**config.mk**
```make
export PLATFORM = ihp-sg13g2
export DESIGN_NAME = debug_tx_dump_flat
export DESIGN_NICKNAME = d
export VERILOG_FILES = /design/src/rtl/debug_tx_dump_if.sv /design/src/rtl/debug_tx_dump.sv /design/src/flat_wrapper.sv
export SDC_FILE = /design/constraint.sdc
export NUM_CORES = 1
export LEC_CHECK = 0
export BUFFER_PORTS_ARGS = -buffer_cell sg13g2_buf_2
export CAP_MARGIN = 0
export CORE_AREA = 20 20 158 161
export CTS_CLUSTER_SIZE = 4
export DETAILED_ROUTE_END_ITERATION = 6
export DIE_AREA = 0 0 178 181
export PLACE_DENSITY = 0.67
export SYNTH_ARGS = -nofsm -noshare
export SYNTH_HDL_FRONTEND = slang
export SYNTH_SLANG_ARGS = --single-unit
```
**constraint.sdc**
```tcl
create_clock -name clk -period 3.99 [get_ports clk]
set_input_delay 0.399 -clock clk [delete_from_list [all_inputs] [get_ports clk]]
set_output_delay 0.399 -clock clk [all_outputs]
set_load 0.01 [all_outputs]
```
**src/rtl/debug_tx_dump_if.sv**
```systemverilog
// Debug dump bundle: dump request/status, state read ports and UART TX byte handshake.
// master = dump engine side; slave = debug controller, register file, data memory and UART side.
interface debug_tx_dump_if #(
    parameter int NBITS           = 32,
    parameter int REG_ADDR_LENGTH = 5,
    parameter int DM_ADDR_LENGTH  = 32
);
    logic                       send_flag;
    logic                       busy;
    logic                       send_done;
    logic [NBITS-1:0]           pc_value;
    logic [NBITS-1:0]           reg_data;
    logic [NBITS-1:0]           dm_data;
    logic [REG_ADDR_LENGTH-1:0] reg_addr;
    logic [DM_ADDR_LENGTH-1:0]  DM_Addr;
    logic                       tx_start;
    logic [7:0]                 tx_data;
    logic                       tx_done;

    modport master (
        input  send_flag, pc_value, reg_data, dm_data, tx_done,
        output reg_addr, DM_Addr, tx_start, tx_data, busy, send_done
    );

    modport slave (
        output send_flag, pc_value, reg_data, dm_data, tx_done,
        input  reg_addr, DM_Addr, tx_start, tx_data, busy, send_done
    );
endinterface

```
**src/rtl/debug_tx_dump.sv**
```systemverilog
// Serializes PC, register file and a data-memory window into MSB-first UART bytes.
// Latency: first tx_start 3 cycles after send_flag; backpressure: each byte waits for tx_done.
module debug_tx_dump #(
    parameter int NBITS           = 32,
    parameter int N_REGS          = 32,
    parameter int REG_ADDR_LENGTH = 5,
    parameter int DM_WORDS        = 16,
    parameter int DM_ADDR_LENGTH  = 32
) (
    input  logic               clk,
    input  logic               reset,
    debug_tx_dump_if.master    bus
);
    localparam int W      = 1 + N_REGS + DM_WORDS;
    localparam int IDX_W  = $clog2(W);
    localparam int BYTES  = NBITS / 8;
    localparam int BCNT_W = (BYTES > 1) ? $clog2(BYTES) : 1;
    localparam logic [IDX_W-1:0]  LAST_IDX  = IDX_W'(W - 1);
    localparam logic [BCNT_W-1:0] LAST_BYTE = BCNT_W'(BYTES - 1);

    typedef enum logic [2:0] {IDLE, ADDR, LOAD, SEND, WAIT, DONE} state_t;

    state_t                     state;
    logic [IDX_W-1:0]           idx;
    logic [BCNT_W-1:0]          bcnt;
    logic [NBITS-1:0]           shreg;
    logic [REG_ADDR_LENGTH-1:0] reg_addr_q;
    logic [DM_ADDR_LENGTH-1:0]  dm_addr_q;
    logic                       tx_start_q;
    logic                       busy_q;
    logic                       send_done_q;

    logic [IDX_W-1:0] idx_nxt;
    logic [31:0]      nxt_ext;
    logic [31:0]      dm_byte_addr;
    logic             nxt_is_reg;
    logic [NBITS-1:0] load_word;

    assign idx_nxt      = idx + IDX_W'(1);
    assign nxt_ext      = 32'(idx_nxt);
    assign dm_byte_addr = (nxt_ext - 32'd1 - 32'(N_REGS)) << 2;
    assign nxt_is_reg   = (nxt_ext <= 32'(N_REGS));

    always_comb begin
        load_word = bus.dm_data;
        if (idx == '0)
            load_word = bus.pc_value;
        else if (32'(idx) <= 32'(N_REGS))
            load_word = bus.reg_data;
    end

    // Addresses are updated on entry to ADDR so they are stable through ADDR and LOAD,
    // which lets a one-cycle synchronous read port deliver data by the LOAD capture edge.
    always_ff @(posedge clk) begin
        if (reset) begin
            state       <= IDLE;
            idx         <= '0;
            bcnt        <= '0;
            shreg       <= '0;
            reg_addr_q  <= '0;
            dm_addr_q   <= '0;
            tx_start_q  <= 1'b0;
            busy_q      <= 1'b0;
            send_done_q <= 1'b0;
        end else begin
            tx_start_q  <= 1'b0;
            send_done_q <= 1'b0;
            case (state)
                IDLE: begin
                    if (bus.send_flag) begin
                        idx        <= '0;
                        reg_addr_q <= '0;
                        dm_addr_q  <= '0;
                        busy_q     <= 1'b1;
                        state      <= ADDR;
                    end
                end
                ADDR: state <= LOAD;
                LOAD: begin
                    shreg      <= load_word;
                    bcnt       <= '0;
                    tx_start_q <= 1'b1;
                    state      <= SEND;
                end
                SEND: state <= WAIT;
                WAIT: begin
                    if (bus.tx_done) begin
                        shreg <= shreg << 8;
                        bcnt  <= bcnt + BCNT_W'(1);
                        if (bcnt != LAST_BYTE) begin
                            tx_start_q <= 1'b1;
                            state      <= SEND;
                        end else if (idx != LAST_IDX) begin
                            idx <= idx_nxt;
                            if (nxt_is_reg)
                                reg_addr_q <= REG_ADDR_LENGTH'(nxt_ext - 32'd1);
                            else
                                dm_addr_q <= DM_ADDR_LENGTH'(dm_byte_addr);
                            state <= ADDR;
                        end else begin
                            send_done_q <= 1'b1;
                            state       <= DONE;
                        end
                    end
                end
                DONE: begin
                    busy_q <= 1'b0;
                    state  <= IDLE;
                end
                default: state <= IDLE;
            endcase
        end
    end

    assign bus.reg_addr  = reg_addr_q;
    assign bus.DM_Addr   = dm_addr_q;
    assign bus.tx_start  = tx_start_q;
    assign bus.tx_data   = shreg[NBITS-1 -: 8];
    assign bus.busy      = busy_q;
    assign bus.send_done = send_done_q;
endmodule

```
**src/flat_wrapper.sv**
```systemverilog
// flat-port wrapper written by rule: the top's interface ports become plain ports
module debug_tx_dump_flat 
#(
    parameter int NBITS           = 32,
    parameter int N_REGS          = 32,
    parameter int REG_ADDR_LENGTH = 5,
    parameter int DM_WORDS        = 16,
    parameter int DM_ADDR_LENGTH  = 32
)
  (clk, reset, bus_send_flag, bus_pc_value, bus_reg_data, bus_dm_data, bus_tx_done, bus_reg_addr, bus_DM_Addr, bus_tx_start, bus_tx_data, bus_busy, bus_send_done);
  debug_tx_dump_if #(.NBITS(NBITS), .REG_ADDR_LENGTH(REG_ADDR_LENGTH), .DM_ADDR_LENGTH(DM_ADDR_LENGTH)) bus_i ();
  input  logic clk;
  input  logic reset;
  input wire logic [$bits(bus_i.send_flag)-1:0] bus_send_flag;
  input wire logic [$bits(bus_i.pc_value)-1:0] bus_pc_value;
  input wire logic [$bits(bus_i.reg_data)-1:0] bus_reg_data;
  input wire logic [$bits(bus_i.dm_data)-1:0] bus_dm_data;
  input wire logic [$bits(bus_i.tx_done)-1:0] bus_tx_done;
  output wire logic [$bits(bus_i.reg_addr)-1:0] bus_reg_addr;
  output wire logic [$bits(bus_i.DM_Addr)-1:0] bus_DM_Addr;
  output wire logic [$bits(bus_i.tx_start)-1:0] bus_tx_start;
  output wire logic [$bits(bus_i.tx_data)-1:0] bus_tx_data;
  output wire logic [$bits(bus_i.busy)-1:0] bus_busy;
  output wire logic [$bits(bus_i.send_done)-1:0] bus_send_done;
  assign bus_i.send_flag = bus_send_flag;
  assign bus_i.pc_value = bus_pc_value;
  assign bus_i.reg_data = bus_reg_data;
  assign bus_i.dm_data = bus_dm_data;
  assign bus_i.tx_done = bus_tx_done;
  assign bus_reg_addr = bus_i.reg_addr;
  assign bus_DM_Addr = bus_i.DM_Addr;
  assign bus_tx_start = bus_i.tx_start;
  assign bus_tx_data = bus_i.tx_data;
  assign bus_busy = bus_i.busy;
  assign bus_send_done = bus_i.send_done;
  debug_tx_dump #(.NBITS(NBITS), .N_REGS(N_REGS), .REG_ADDR_LENGTH(REG_ADDR_LENGTH), .DM_WORDS(DM_WORDS), .DM_ADDR_LENGTH(DM_ADDR_LENGTH)) u_core (.clk(clk), .reset(reset), .bus(bus_i));
endmodule
```
# After elaboration in Yosys (flattened, before gate mapping)
# Index checks and enable logic that the tools add are counted.
[op_classes]
n_addsub = 4
mul = 0
div = 0
order_cmp = 2
n_eq_ne = 13
n_shift = 0
muxes = 34
bitwise_logic = 2
n_reduce_logical = 12
[ops]
columns = ["operator", "n"]
rows = [
  ["32-bit two-way mux", 8],
  ["32-bit one-hot mux with 2 select lines", 2],
  ["30-bit by 6-bit subtractor with 30-bit output (second input constant)", 1],
  ["5-bit two-way mux", 5],
  ["6-bit two-way mux", 4],
  ["3-bit one-hot mux with 5 select lines", 1],
  ["6-bit <= comparator (second input constant)", 2],
  ["3-bit two-way mux", 4],
  ["6-bit one-hot mux with 2 select lines", 1],
  ["6-bit AND reduction", 2],
  ["2-bit != test (second input constant)", 5],
  ["5-bit one-hot mux with 2 select lines", 1],
  ["6-bit by 1-bit subtractor with 7-bit output (second input constant)", 1],
  ["6-bit by 1-bit adder with 6-bit output (second input constant)", 1],
  ["3-bit by 2-bit equality test with 1-bit output (second input constant)", 2],
  ["3-bit equality test (second input constant)", 2],
  ["6-bit zero test", 1],
  ["6-bit != test (second input constant)", 1],
  ["2-bit AND reduction", 3],
  ["2-bit nonzero test", 3],
  ["5-bit AND reduction", 1],
  ["1-bit two-way mux", 4],
  ["2-bit by 1-bit != test with 1-bit output (second input constant)", 2],
  ["1-bit one-hot mux with 2 select lines", 2],
  ["other kinds (7)", 8],
]
[totals]
register_bits = 83
latchBits = 0
ram_bits = 0
rom_bits = 0
inputBits = 100
out_inout_bits = 48
elab_cells = 76
n_memories = 0

# Depth between registers and ports, before layout
# Gate-level depths: netlist of run 1.
[depth]
ltp_word = 8
mapped_depth = 9
ltp_nobuf = 5

# Worst setup path after synthesis of run 1
# OpenSTA, ideal clock, no wires.
[synth_path]
kind = "flip-flop to flip-flop"
from = "register u_core.idx[1]"
to = "register u_core.shreg[4]"
arrival_time_ns = 1.126
path_slack_ns = 2.743
path_stages_with_launch = 10
path_buffers = 4
path_cell_list = "dfrbpq_1 -> buf_16 -> or4_1 -> buf_4 -> nor2_1 -> buf_4 -> buf_8 -> mux2_1 -> a22oi_1 -> nand2_1"
[synth_via]
elab_chain_len = 4
word_cells_on_any_way = 5
[synth_lines]
columns = ["item", "line", "source"]
rows = [
  ["start: declaration", "debug_tx_dump.sv:24", "logic [IDX_W-1:0] idx;"],
  ["start signal: assignment", "debug_tx_dump.sv:94", "idx <= idx_nxt;"],
  ["6-bit <= comparator", "debug_tx_dump.sv:48", "else if (32'(idx) <= 32'(N_REGS))"],
  ["32-bit two-way mux", "debug_tx_dump.sv:48", ""],
  ["32-bit two-way mux *", "debug_tx_dump.sv:46", "if (idx == '0)"],
  ["32-bit one-hot mux with 2 select lines *", "debug_tx_dump.sv:68", "case (state)"],
  ["end signal: assignment", "debug_tx_dump.sv:80", "shreg <= load_word;"],
  ["end signal: assignment", "debug_tx_dump.sv:88", "shreg <= shreg << 8;"],
  ["end: declaration", "debug_tx_dump.sv:26", "logic [NBITS-1:0] shreg;"],
]
# Every way passes the cells marked *; elsewhere a longest branch is shown, timed or not.
# A chain may end at the register's enable or synchronous reset.

# Final worst setup path of run 1
[layout_path]
from = "register u_core.idx[5]"
to = "register u_core.shreg[13]"
# The elaborated chain is that of the path after synthesis.

==> reports/results.txt, run 1 <==
outcome = complete, but fails checks
failing checks = fanout limit
Tot Pwr = 1.600 mW
CTS buffer count = 17
post-synth cell types = 35
sequential cell area = 2841 sq um
Clk pin slew, worst setup/hold paths = 0.03 ns
CP max stage delay = 0.48 ns
kind of critical path = flop to flop
Starting Density = 39.79%
delay-heaviest family, CP = simple AND/OR/NAND/NOR gates
type of the most critical hold path = primary input to flop
Slew HR = 77.76%
Root Buffer = buf_4
IO Count = 148
first-pass GRT wire length = 28000 um
Psw = 0.3220 mW
most used cell, CP = buf_1
leading cell type in the layout, fill and taps excluded = buf_2
Gate power share = 14.1%
Clk pwr share = 30.1%
Post-CTS Hold Buffers = 0
GRT Total Usage = 7.642%
simple-gate share of the synthesized area = 24.99%
core area = 18750 sq um
post-synthesis cell count = 531
die area = 32220 sq um
crit end category = flop
Die H = 181 um
main combinational cell family by area after synthesis = simple AND/OR/NAND/NOR gates
vias in the first global route = 4285
GRT overflow = 0
RSZ-0062 raised after global routing = false
final setup fails = 0
# Taps = 0
Worst Path Buf+Inv = 3
Area growth, synth to finish = 22.01%
Crit Path Max Fanout = 8
1st-iter DRT viols = 257
pin count of the biggest net entering global routing = 17
total negative slack = 0 ns
initial antenna violation count = 0
required time worst endpoint = 4.19 ns
sequential area share after synthesis = 38.10%
commonest non-fill, non-tap cells in the layout = buf_2, nand2_1, o21ai_1
FILL cells = 1163
fin nets = 823
Port Buffers = 145
H-tree Lvls = 4
Tmin final = 1.722 ns
final hold vios = 0
Max-cap violations = 0
design area = 9101 sq um
number of setup buffers added after CTS = 0
post-synthesis mux area share = 4.379%
share of cells above drive strength 1 = 23.11%
Worst Path Arrival = 1.93 ns
Ys Warns = 1
xor and xnor fraction of the mapped netlist area = 0.1946%
mapped cell area = 7459 sq um
max-fanout violation count = 1
slowest library cell on the worst path = nor3_1
wire per inst = 25.02 um
compound-cell area share of the yosys netlist = 18.67%
Final Cycle Share = 43.16%
crit-path cells = buf_1 > inv_1 > nor3_1 > buf_1 > nand3_1 > and2_1 > a21oi_1
Int Power = 1.278 mW
DR vias = 4067
worst hold slack = 0.2654 ns
post-route ant nets = 0
# resized after CTS = 0
DRC Markers = 0
Placement Rows = 36
final slew viol count = 0
Worst-Margin Slew = 0.5577 ns
instance area at placement = 8676 sq um
Sink Count = 58
Max Clk Rate = 580.6 MHz
most common flop cell mapped by yosys = dfrbpq_1
Sequential Power Share = 55.8%
ant diodes = 0
area of the multi-input gates = 3598 sq um
clock skew = 0.006368 ns
P per Cell Area = 175.8 nW/um^2
1st-pass router iterations = 4
DPL Wire Length = 15070 um
Vias/cell = 5.594
clk buf depth = 2
Total Routed Length = 18190 um
FF+latch count, synth = 58
utilization after layout = 48.55%
routability cong. = 0.5847
critical path launch point type = flop
switch share = 20.12%
CTS tree = done
Max IR drop VDD = 3.385 mV
Pleak = 643.3 nW
worst skew pair latency = 0.33 ns
Die Wd = 178 um
mean area per synthesized cell = 14.05 sq um
==> worst paths after layout <==
kind                                       startpoint               endpoint  slack (ns)  depth (start not counted)
worst max register to register          u_core.idx[5]       u_core.shreg[13]        2.27                          7
worst min register to register  u_core.bus.DM_Addr[7]  u_core.bus.DM_Addr[7]        0.28                          2
worst min-delay path                  bus_reg_data[9]        u_core.shreg[9]        0.27                          3
worst max-delay path                    u_core.idx[5]       u_core.shreg[13]        2.27                          7
==> flip-flops by register name (all words and copies together) (netlist names) <==
name	cells
u_core.bcnt	2
u_core.bus.DM_Addr	7
u_core.bus.busy	1
u_core.bus.reg_addr	5
u_core.bus.send_done	1
u_core.bus.tx_start	1
u_core.idx	6
u_core.shreg	32
u_core.state	3
==> tightest hold or removal path, cell delays in order <==
cell     delay, ns
buf_2         0.06
nand2_1       0.03
nand3_1       0.06
==> power by group through the flow <==
stage               Sequential, mW  Clock, mW  Combinational (mW)
global placement             0.901          0               0.219
finish                       0.893      0.482               0.225
global route                 0.898      0.516               0.254
CTS                          0.894      0.490               0.224
detailed placement           0.902          0               0.223
floorplan                    0.892          0               0.158
==> stage by stage <==
step	worst slack [ns]	std cells
3_3_place_gp	2.315	704
3_5_place_dp	2.309	704
2_1_floorplan	2.743	589
6_report	2.268	727
4_1_cts	2.295	727
5_1_grt	2.155	727
==> synthesized netlist by cell type, types with 3 or more instances <==
cell,instances,share of area [%]
nand2_1,67,6.5
o21ai_1,62,7.5
dfrbpq_1,58,38
buf_1,56,5.4
a21oi_1,48,5.8
nand3_1,35,4.3
a22oi_1,31,4.5
mux2_1,18,4.4
and2_1,17,2.1
nor2_1,16,1.6
inv_1,14,1.0
nor2b_1,13,1.6
buf_8,12,3.8
nand2b_1,11,1.3
and3_1,10,1.7
and4_1,9,1.8
buf_2,9,1.1
nor3_1,9,1.1
buf_4,7,1.4
nor4_1,5,0.73
or2_1,5,0.61
nand4_1,4,0.58
a221oi_1,3,0.58
==> kinds of logic (layout without fill, tap and decap cells) <==
| family | Yosys count | count (layout) |
|---|---|---|
| compound gates | 145 | 145 |
| mux | 18 | 18 |
| flops | 58 | 58 |
| simple gates | 207 | 207 |
| buf+inv | 100 | 238 |
| other cells | 2 | 60 |
| xor+xnor | 1 | 1 |
==> routing by layer <==
metal	track usage [%]	vias up	routed length, um
Metal5	0	-	0
Metal3	12.70	74	8511
Metal4	0	0	318
Metal1	-	2182	-
Metal2	18.42	1811	9358
==> area by class of cell <==
cell class	instances	share of cell area, %
clock buffer	17	4.306
clock inverter	6	0.3589
inverter	15	0.9569
multi-input combinational	371	39.53
sequential	58	31.22
tie	60	4.785
timing repair buffer	200	18.84
(Power assumes the default switching activity.)
==> inputs of run 2 (changes only) <==
==> constraint.sdc (replaced) <==
create_clock -name clk -period 1.78 [get_ports clk]
set_input_delay 0.178 -clock clk [delete_from_list [all_inputs] [get_ports clk]]
set_output_delay 0.178 -clock clk [all_outputs]
set_load 0.01 [all_outputs]
==> run 2 against run 1 <==
Die area did not move. Register-to-register slack got worse by 2.0 ns. Via count rose by 1.5%. Largest cell class unchanged. Critical path depth fell by 1. Cell area rose by 0.62%. Sequential cell count did not move. The flow still finishes with violations (fanout limit). Sequential share of layout area fell by 0.19 points. Global-route usage fell by 0.13 points. Non-clock buffer count rose by 4. Clock-buffer cell count did not move.
==> reports/results.txt, run 2 (synthesized netlist as in run 1, its figures left out) <==
min-delay src = bus_reg_data[11]
Pleak = 641.8 nW (-0.24%)
Area growth, synth to finish = 22.77%
Max-cap violations = 0 (unchanged)
fin nets = 827 (+0.49%)
utilization after layout = 48.85% (+0.30 points)
# Taps = 0 (unchanged)
failing checks = fanout limit
P per Cell Area = 392.8 nW/um^2 (+120%)
die area = 32220 sq um (unchanged)
final slew viol count = 0 (unchanged)
switch share = 20.34% (+0.22 points)
Root Buffer = buf_4
first-pass GRT wire length = 27550 um (-1.6%)
worst skew pair latency = 0.33 ns (about the same)
Starting Density = 39.79% (unchanged)
# resized after CTS = 0 (unchanged)
Slew HR = 76.45% (-1.3 points)
Post-CTS Hold Buffers = 0 (unchanged)
max-fanout violation count = 1 (unchanged)
leading cell type in the layout, fill and taps excluded = buf_2
Crit Path Max Fanout = 7 (-1)
vias in the first global route = 4258 (-0.63%)
Largest register FFs = 32 (unchanged)
pin count of the biggest net entering global routing = 17 (unchanged)
CTS buffer count = 17 (unchanged)
register name with the most flops = u_core.shreg
core area = 18750 sq um (unchanged)
design area = 9157 sq um (+0.62%)
crit end category = flop
Total Routed Length = 18150 um (-0.21%)
total negative slack = 0 ns (unchanged)
R2R Path End = u_core.shreg[8]
Die Wd = 178 um (unchanged)
Hold Path End = u_core.shreg[11]
required time worst endpoint = 1.99 ns (-2.20 ns)
RSZ-0062 raised after global routing = false
clock skew = 0.006010 ns (-0.0003583 ns)
final hold vios = 0 (unchanged)
Worst-Margin Slew = 0.5904 ns (+0.03275 ns)
FILL cells = 1167 (+0.34%)
commonest non-fill, non-tap cells in the layout = buf_2, nand2_1, o21ai_1
Psw = 0.7316 mW (+130%)
GRT Total Usage = 7.511% (-0.13 points)
share of cells above drive strength 1 = 23.53% (+0.42 points)
instance area at placement = 8733 sq um (+0.65%)
post-route ant nets = 0 (unchanged)
Worst Path Arrival = 1.72 ns (-0.21 ns)
type of the most critical hold path = primary input to flop
CTS tree = done
Clk pin slew, worst setup/hold paths = 0.03 ns (about the same)
DRC Markers = 0 (unchanged)
Max IR drop VDD = 10.03 mV (+200%)
Clk pwr share = 30.4% (+0.3 points)
hold depth = 3 (unchanged)
DPL Wire Length = 14830 um (-1.6%)
1st-iter DRT viols = 194 (-25%)
clk buf depth = 2 (unchanged)
1st-pass router iterations = 4 (unchanged)
Port Buffers = 145 (unchanged)
number of setup buffers added after CTS = 0 (unchanged)
wire per inst = 24.83 um (-0.76%)
initial antenna violation count = 0 (unchanged)
DR vias = 4128 (+1.5%)
Int Power = 2.865 mW (+120%)
kind of critical path = flop to flop
Die H = 181 um (unchanged)
Sequential Power Share = 55.6% (-0.2 points)
H-tree Lvls = 4 (unchanged)
final setup fails = 0 (unchanged)
IO Count = 148 (unchanged)
R2R Path Start = u_core.state[1]
critical path launch point type = flop
ant diodes = 0 (unchanged)
Worst Reg2Reg Path Length in Cells = 6 (-1)
Placement Rows = 36 (unchanged)
Final Cycle Share = 85.14% (+42 points)
Vias/cell = 5.647 (+0.94%)
routability cong. = 0.5804 (-0.74%)
Worst R2R Setup Slack = 0.26 ns (-2.00 ns)
Gate power share = 13.9% (-0.2 points)
Sink Count = 58 (unchanged)
Tmin final = 1.516 ns (-0.2068 ns)
outcome = complete, but fails checks
Max Clk Rate = 659.8 MHz (+14%)
GRT overflow = 0 (unchanged)
run 2: cell types whose count changed in the layout (fill, tap and decap cells not counted), sizes merged:
| cell | delta |
|---|---|
| buf | +4 |
run 2: metal layers:
metal	track usage (%)	routed length, um	vias to the layer above
Metal1	-	-	2191
Metal2	18.11	9190	1837
Metal3	12.47	8412	98
Metal4	0	514	2
Metal5	0	32	-
run 2: worst max-delay path by stage:
stage                    startpoint                to  slack [ns]  depth (start not counted)
floorplan             u_core.idx[1]   u_core.shreg[4]        0.53                          9
global placement    u_core.state[2]  u_core.shreg[25]        0.33                          7
detailed placement  u_core.state[1]   u_core.shreg[8]        0.30                          6
CTS                 u_core.state[1]   u_core.shreg[8]        0.28                          6
global route        u_core.state[2]  u_core.shreg[24]        0.15                          7
finish              u_core.state[1]   u_core.shreg[8]        0.26                          6
run 2: area by class of cell:
| cell class | instances | area [sq um] | area share [%] |
|---|---|---|---|
| Inverter | 15 | 87.09 | 0.9511 |
| Clock buffer | 17 | 391.9 | 4.280 |
| Multi-Input combinational cell | 371 | 3598 | 39.29 |
| Sequential cell | 58 | 2841 | 31.03 |
| Tie cell | 60 | 435.5 | 4.755 |
| Clock inverter | 6 | 32.66 | 0.3566 |
| Timing Repair Buffer | 204 | 1771 | 19.34 |
run 2: stage by stage:
stage / std cells / power (mW) / hold slack (ns) / worst slack, ns
2_1_floorplan: 589 / 2.354 / 0.2613 / 0.5333
3_3_place_gp: 708 / 2.508 / 0.2656 / 0.3310
3_5_place_dp: 708 / 2.519 / 0.2645 / 0.3047
4_1_cts: 731 / 3.619 / 0.02676 / 0.2832
5_1_grt: 731 / 3.743 / 0.02478 / 0.1465
6_report: 731 / 3.597 / 0.03796 / 0.2645
run 2: worst max-delay path, cell delays in order, from the launching register on:
cell and delay [ns]:
dfrbpq_1 0.20, buf_1 0.15, nand2b_1 0.12, nor4_1 0.48, and2_1 0.26, a22oi_1 0.12
nand3_1 0.06
run 2: power groups by stage:
stage / Sequential (mW) / Clock, mW / Combinational [mW]
after floorplan: 2.00 / 0 / 0.354
after global placement: 2.02 / 0 / 0.491
after detailed placement: 2.02 / 0 / 0.499
after CTS: 2.00 / 1.11 / 0.502
after global routing: 2.01 / 1.17 / 0.562
final: 2.00 / 1.09 / 0.501
==> inputs of run 3 (changes only) <==
--- a/config.mk
+++ b/config.mk
@@ -7,11 +7,12 @@
 export LEC_CHECK = 0
 export BUFFER_PORTS_ARGS = -buffer_cell sg13g2_buf_2
 export CAP_MARGIN = 0
+export CELL_PAD_IN_SITES_DETAIL_PLACEMENT = 1
+export CELL_PAD_IN_SITES_GLOBAL_PLACEMENT = 1
 export CORE_AREA = 20 20 158 161
-export CTS_CLUSTER_SIZE = 4
 export DETAILED_ROUTE_END_ITERATION = 6
 export DIE_AREA = 0 0 178 181
-export PLACE_DENSITY = 0.67
+export PLACE_DENSITY_LB_ADDON = 0.1
 export SYNTH_ARGS = -nofsm -noshare
 export SYNTH_HDL_FRONTEND = slang
 export SYNTH_SLANG_ARGS = --single-unit
==> run 3 against run 2 <==
The run still ends with fanout limit unresolved. Worst setup slack got worse by 0.017 ns. Clock skew is 0.00066 ns lower. First-iteration DRC count shrank 10%. Register-to-register slack got worse by 0.02 ns. Die area unchanged. Global-route usage increased by 0.77 points. Maximum frequency decreased by 1.1%. Sequential share of layout area hardly changed. Via count down 0.17%. Final cell count is 0.27% higher. Routed wire length increased by 8.5%.
==> reports/results.txt, run 3 (synthesized netlist as in run 1, its figures left out) <==
outcome = complete, but fails checks
failing checks = fanout limit
Worst Slack Setup Final = 0.2479 ns (-0.01657 ns)
design area = 9170 sq um (+0.14%)
Area growth, synth to finish = 22.94%
Clk pin slew, worst setup/hold paths = 0.03 ns (about the same)
clk buf depth = 2 (unchanged)
Slew HR = 84.12% (+7.7 points)
clock skew = 0.005354 ns (-0.0006562 ns)
RSZ-0062 raised after global routing = false
Crit Path Max Fanout = 8 (+1)
DPL Wire Length = 16350 um (+10%)
Max-cap violations = 0 (unchanged)
1st-iter DRT viols = 174 (-10%)
required time worst endpoint = 1.99 ns (about the same)
worst skew pair latency = 0.33 ns (about the same)
crit end category = flop
Vias/cell = 5.622 (-0.44%)
ant diodes = 0 (unchanged)
global routing Metal3 resource utilization = 13.18% (+0.71 points)
DR vias = 4121 (-0.17%)
Port Buffers = 145 (unchanged)
Total Routed Length = 19700 um (+8.5%)
total negative slack = 0 ns (unchanged)
first-pass GRT wire length = 30540 um (+11%)
CTS tree = done
Tmin final = 1.532 ns (+0.01657 ns)
Pleak = 569.2 nW (-11%)
P per Cell Area = 394.1 nW/um^2 (+0.33%)
GRT Total Usage = 8.277% (+0.77 points)
post-route ant nets = 0 (unchanged)
slowest library cell on the worst path = or4_1
initial antenna violation count = 0 (unchanged)
max-fanout violation count = 1 (unchanged)
core area = 18750 sq um (unchanged)
number of setup buffers added after CTS = 0 (unchanged)
commonest non-fill, non-tap cells in the layout = buf_2, nand2_1, o21ai_1
Worst Path Arrival = 1.74 ns (+0.02 ns)
Tot Pwr = 3.614 mW (+0.47%)
H-tree Lvls = 4 (unchanged)
Sink Count = 58 (unchanged)
Max Clk Rate = 652.7 MHz (-1.1%)
final slew viol count = 0 (unchanged)
Worst-Margin Slew = 0.3983 ns (-0.1921 ns)
register name with the most flops = u_core.shreg
kind of critical path = flop to flop
Metal4 global-route usage = 0.06887% (+0.069 points)
leading cell type in the layout, fill and taps excluded = buf_2
DRC Markers = 0 (unchanged)
Starting Density = 39.79% (unchanged)
IO Count = 148 (unchanged)
Placement Rows = 36 (unchanged)
final hold vios = 0 (unchanged)
# Taps = 0 (unchanged)
CP max stage delay = 0.30 ns (-0.18 ns)
die area = 32220 sq um (unchanged)
Placed Instances = 710 (+0.28%)
Die H = 181 um (unchanged)
busiest grt layer = Metal2
post-route insts no fill = 733 (+0.27%)
vias in the first global route = 4479 (+5.2%)
GR Layer Usage Metal2 = 20.61% (+2.5 points)
1st-pass router iterations = 4 (unchanged)
worst hold slack = 0.04117 ns (+0.003217 ns)
Root Buffer = buf_4
pin count of the biggest net entering global routing = 17 (unchanged)
utilization after layout = 48.92% (+0.068 points)
instance area at placement = 8742 sq um (+0.10%)
routability cong. = 0.5799 (about the same)
Max IR drop VDD = 9.834 mV (-2.0%)
fin nets = 829 (+0.24%)
wire per inst = 26.87 um (+8.2%)
CTS buffer count = 17 (unchanged)
final setup fails = 0 (unchanged)
Die Wd = 178 um (unchanged)
crit-path cells = or4_1 > nor2_2 > buf_2 > buf_1 > and2_1 > a22oi_1 > nand3_1
DP Worst Slack = 0.08298 ns (-0.2218 ns)
Final Cycle Share = 86.07% (+0.93 points)
critical path launch point type = flop
GRT overflow = 0 (unchanged)
type of the most critical hold path = primary input to flop
share of cells above drive strength 1 = 24.28% (+0.75 points)
Largest register FFs = 32 (unchanged)
-- run 3: changes by cell type in the layout (fill, tap and decap cells not counted) --
| cell | before | now |
|---|---|---|
| buf_1 | 55 | 52 |
| buf_2 | 147 | 153 |
| buf_8 | 17 | 16 |
| nor2_1 | 16 | 15 |
| nor2_2 | 0 | 1 |
-- run 3: final cells by class --
type / instances / area, sq um
multi-input cells: 371 / 3602
inverters: 15 / 87.09
clock buffers: 17 / 391.9
repair buffers: 206 / 1780
flip-flops and latches: 58 / 2841
clock inverters: 6 / 32.66
fillers: 1417 / 9576
tie cells: 60 / 435.5
-- run 3: worst max-delay path: cells and delay by family (launching register included) --
family                 cells  cell delay [ns]
flip-flops                 1             0.21
AO/OA/AOI/OAI              1             0.11
AND/OR/NAND/NOR            4             0.75
buffers and inverters      2             0.34
-- run 3: where the power goes --
part	internal (mW)	switching [mW]
sequential	1.95	0.0547
combinational	0.233	0.283
clock	0.686	0.406
-- run 3: path summary, 6_finish.rpt --
check	slack (ns)	start	cells past startpoint	to
worst max-delay path	0.25	u_core.idx[0]	7	u_core.shreg[12]
worst min-delay path	0.04	bus_reg_data[9]	3	u_core.shreg[9]
worst max register to register	0.25	u_core.idx[0]	7	u_core.shreg[12]
worst min register to register	0.27	u_core.bus.DM_Addr[7]	2	u_core.bus.DM_Addr[7]
-- run 3: timing repair --
| item | CTS | global route |
|---|---|---|
| endpoints found under the hold margin | 0 | 0 |
| hold buffers | 0 | 0 |
| gates resized for setup | 0 | 1 |
| endpoints found under the setup margin | 0 | 9 |
-- run 3: per-layer routing --
metal	wire [um]	vias to the layer above
Metal1	-	2191
Metal2	10740	1875
Metal3	8735	53
Metal4	217	2
Metal5	5	-
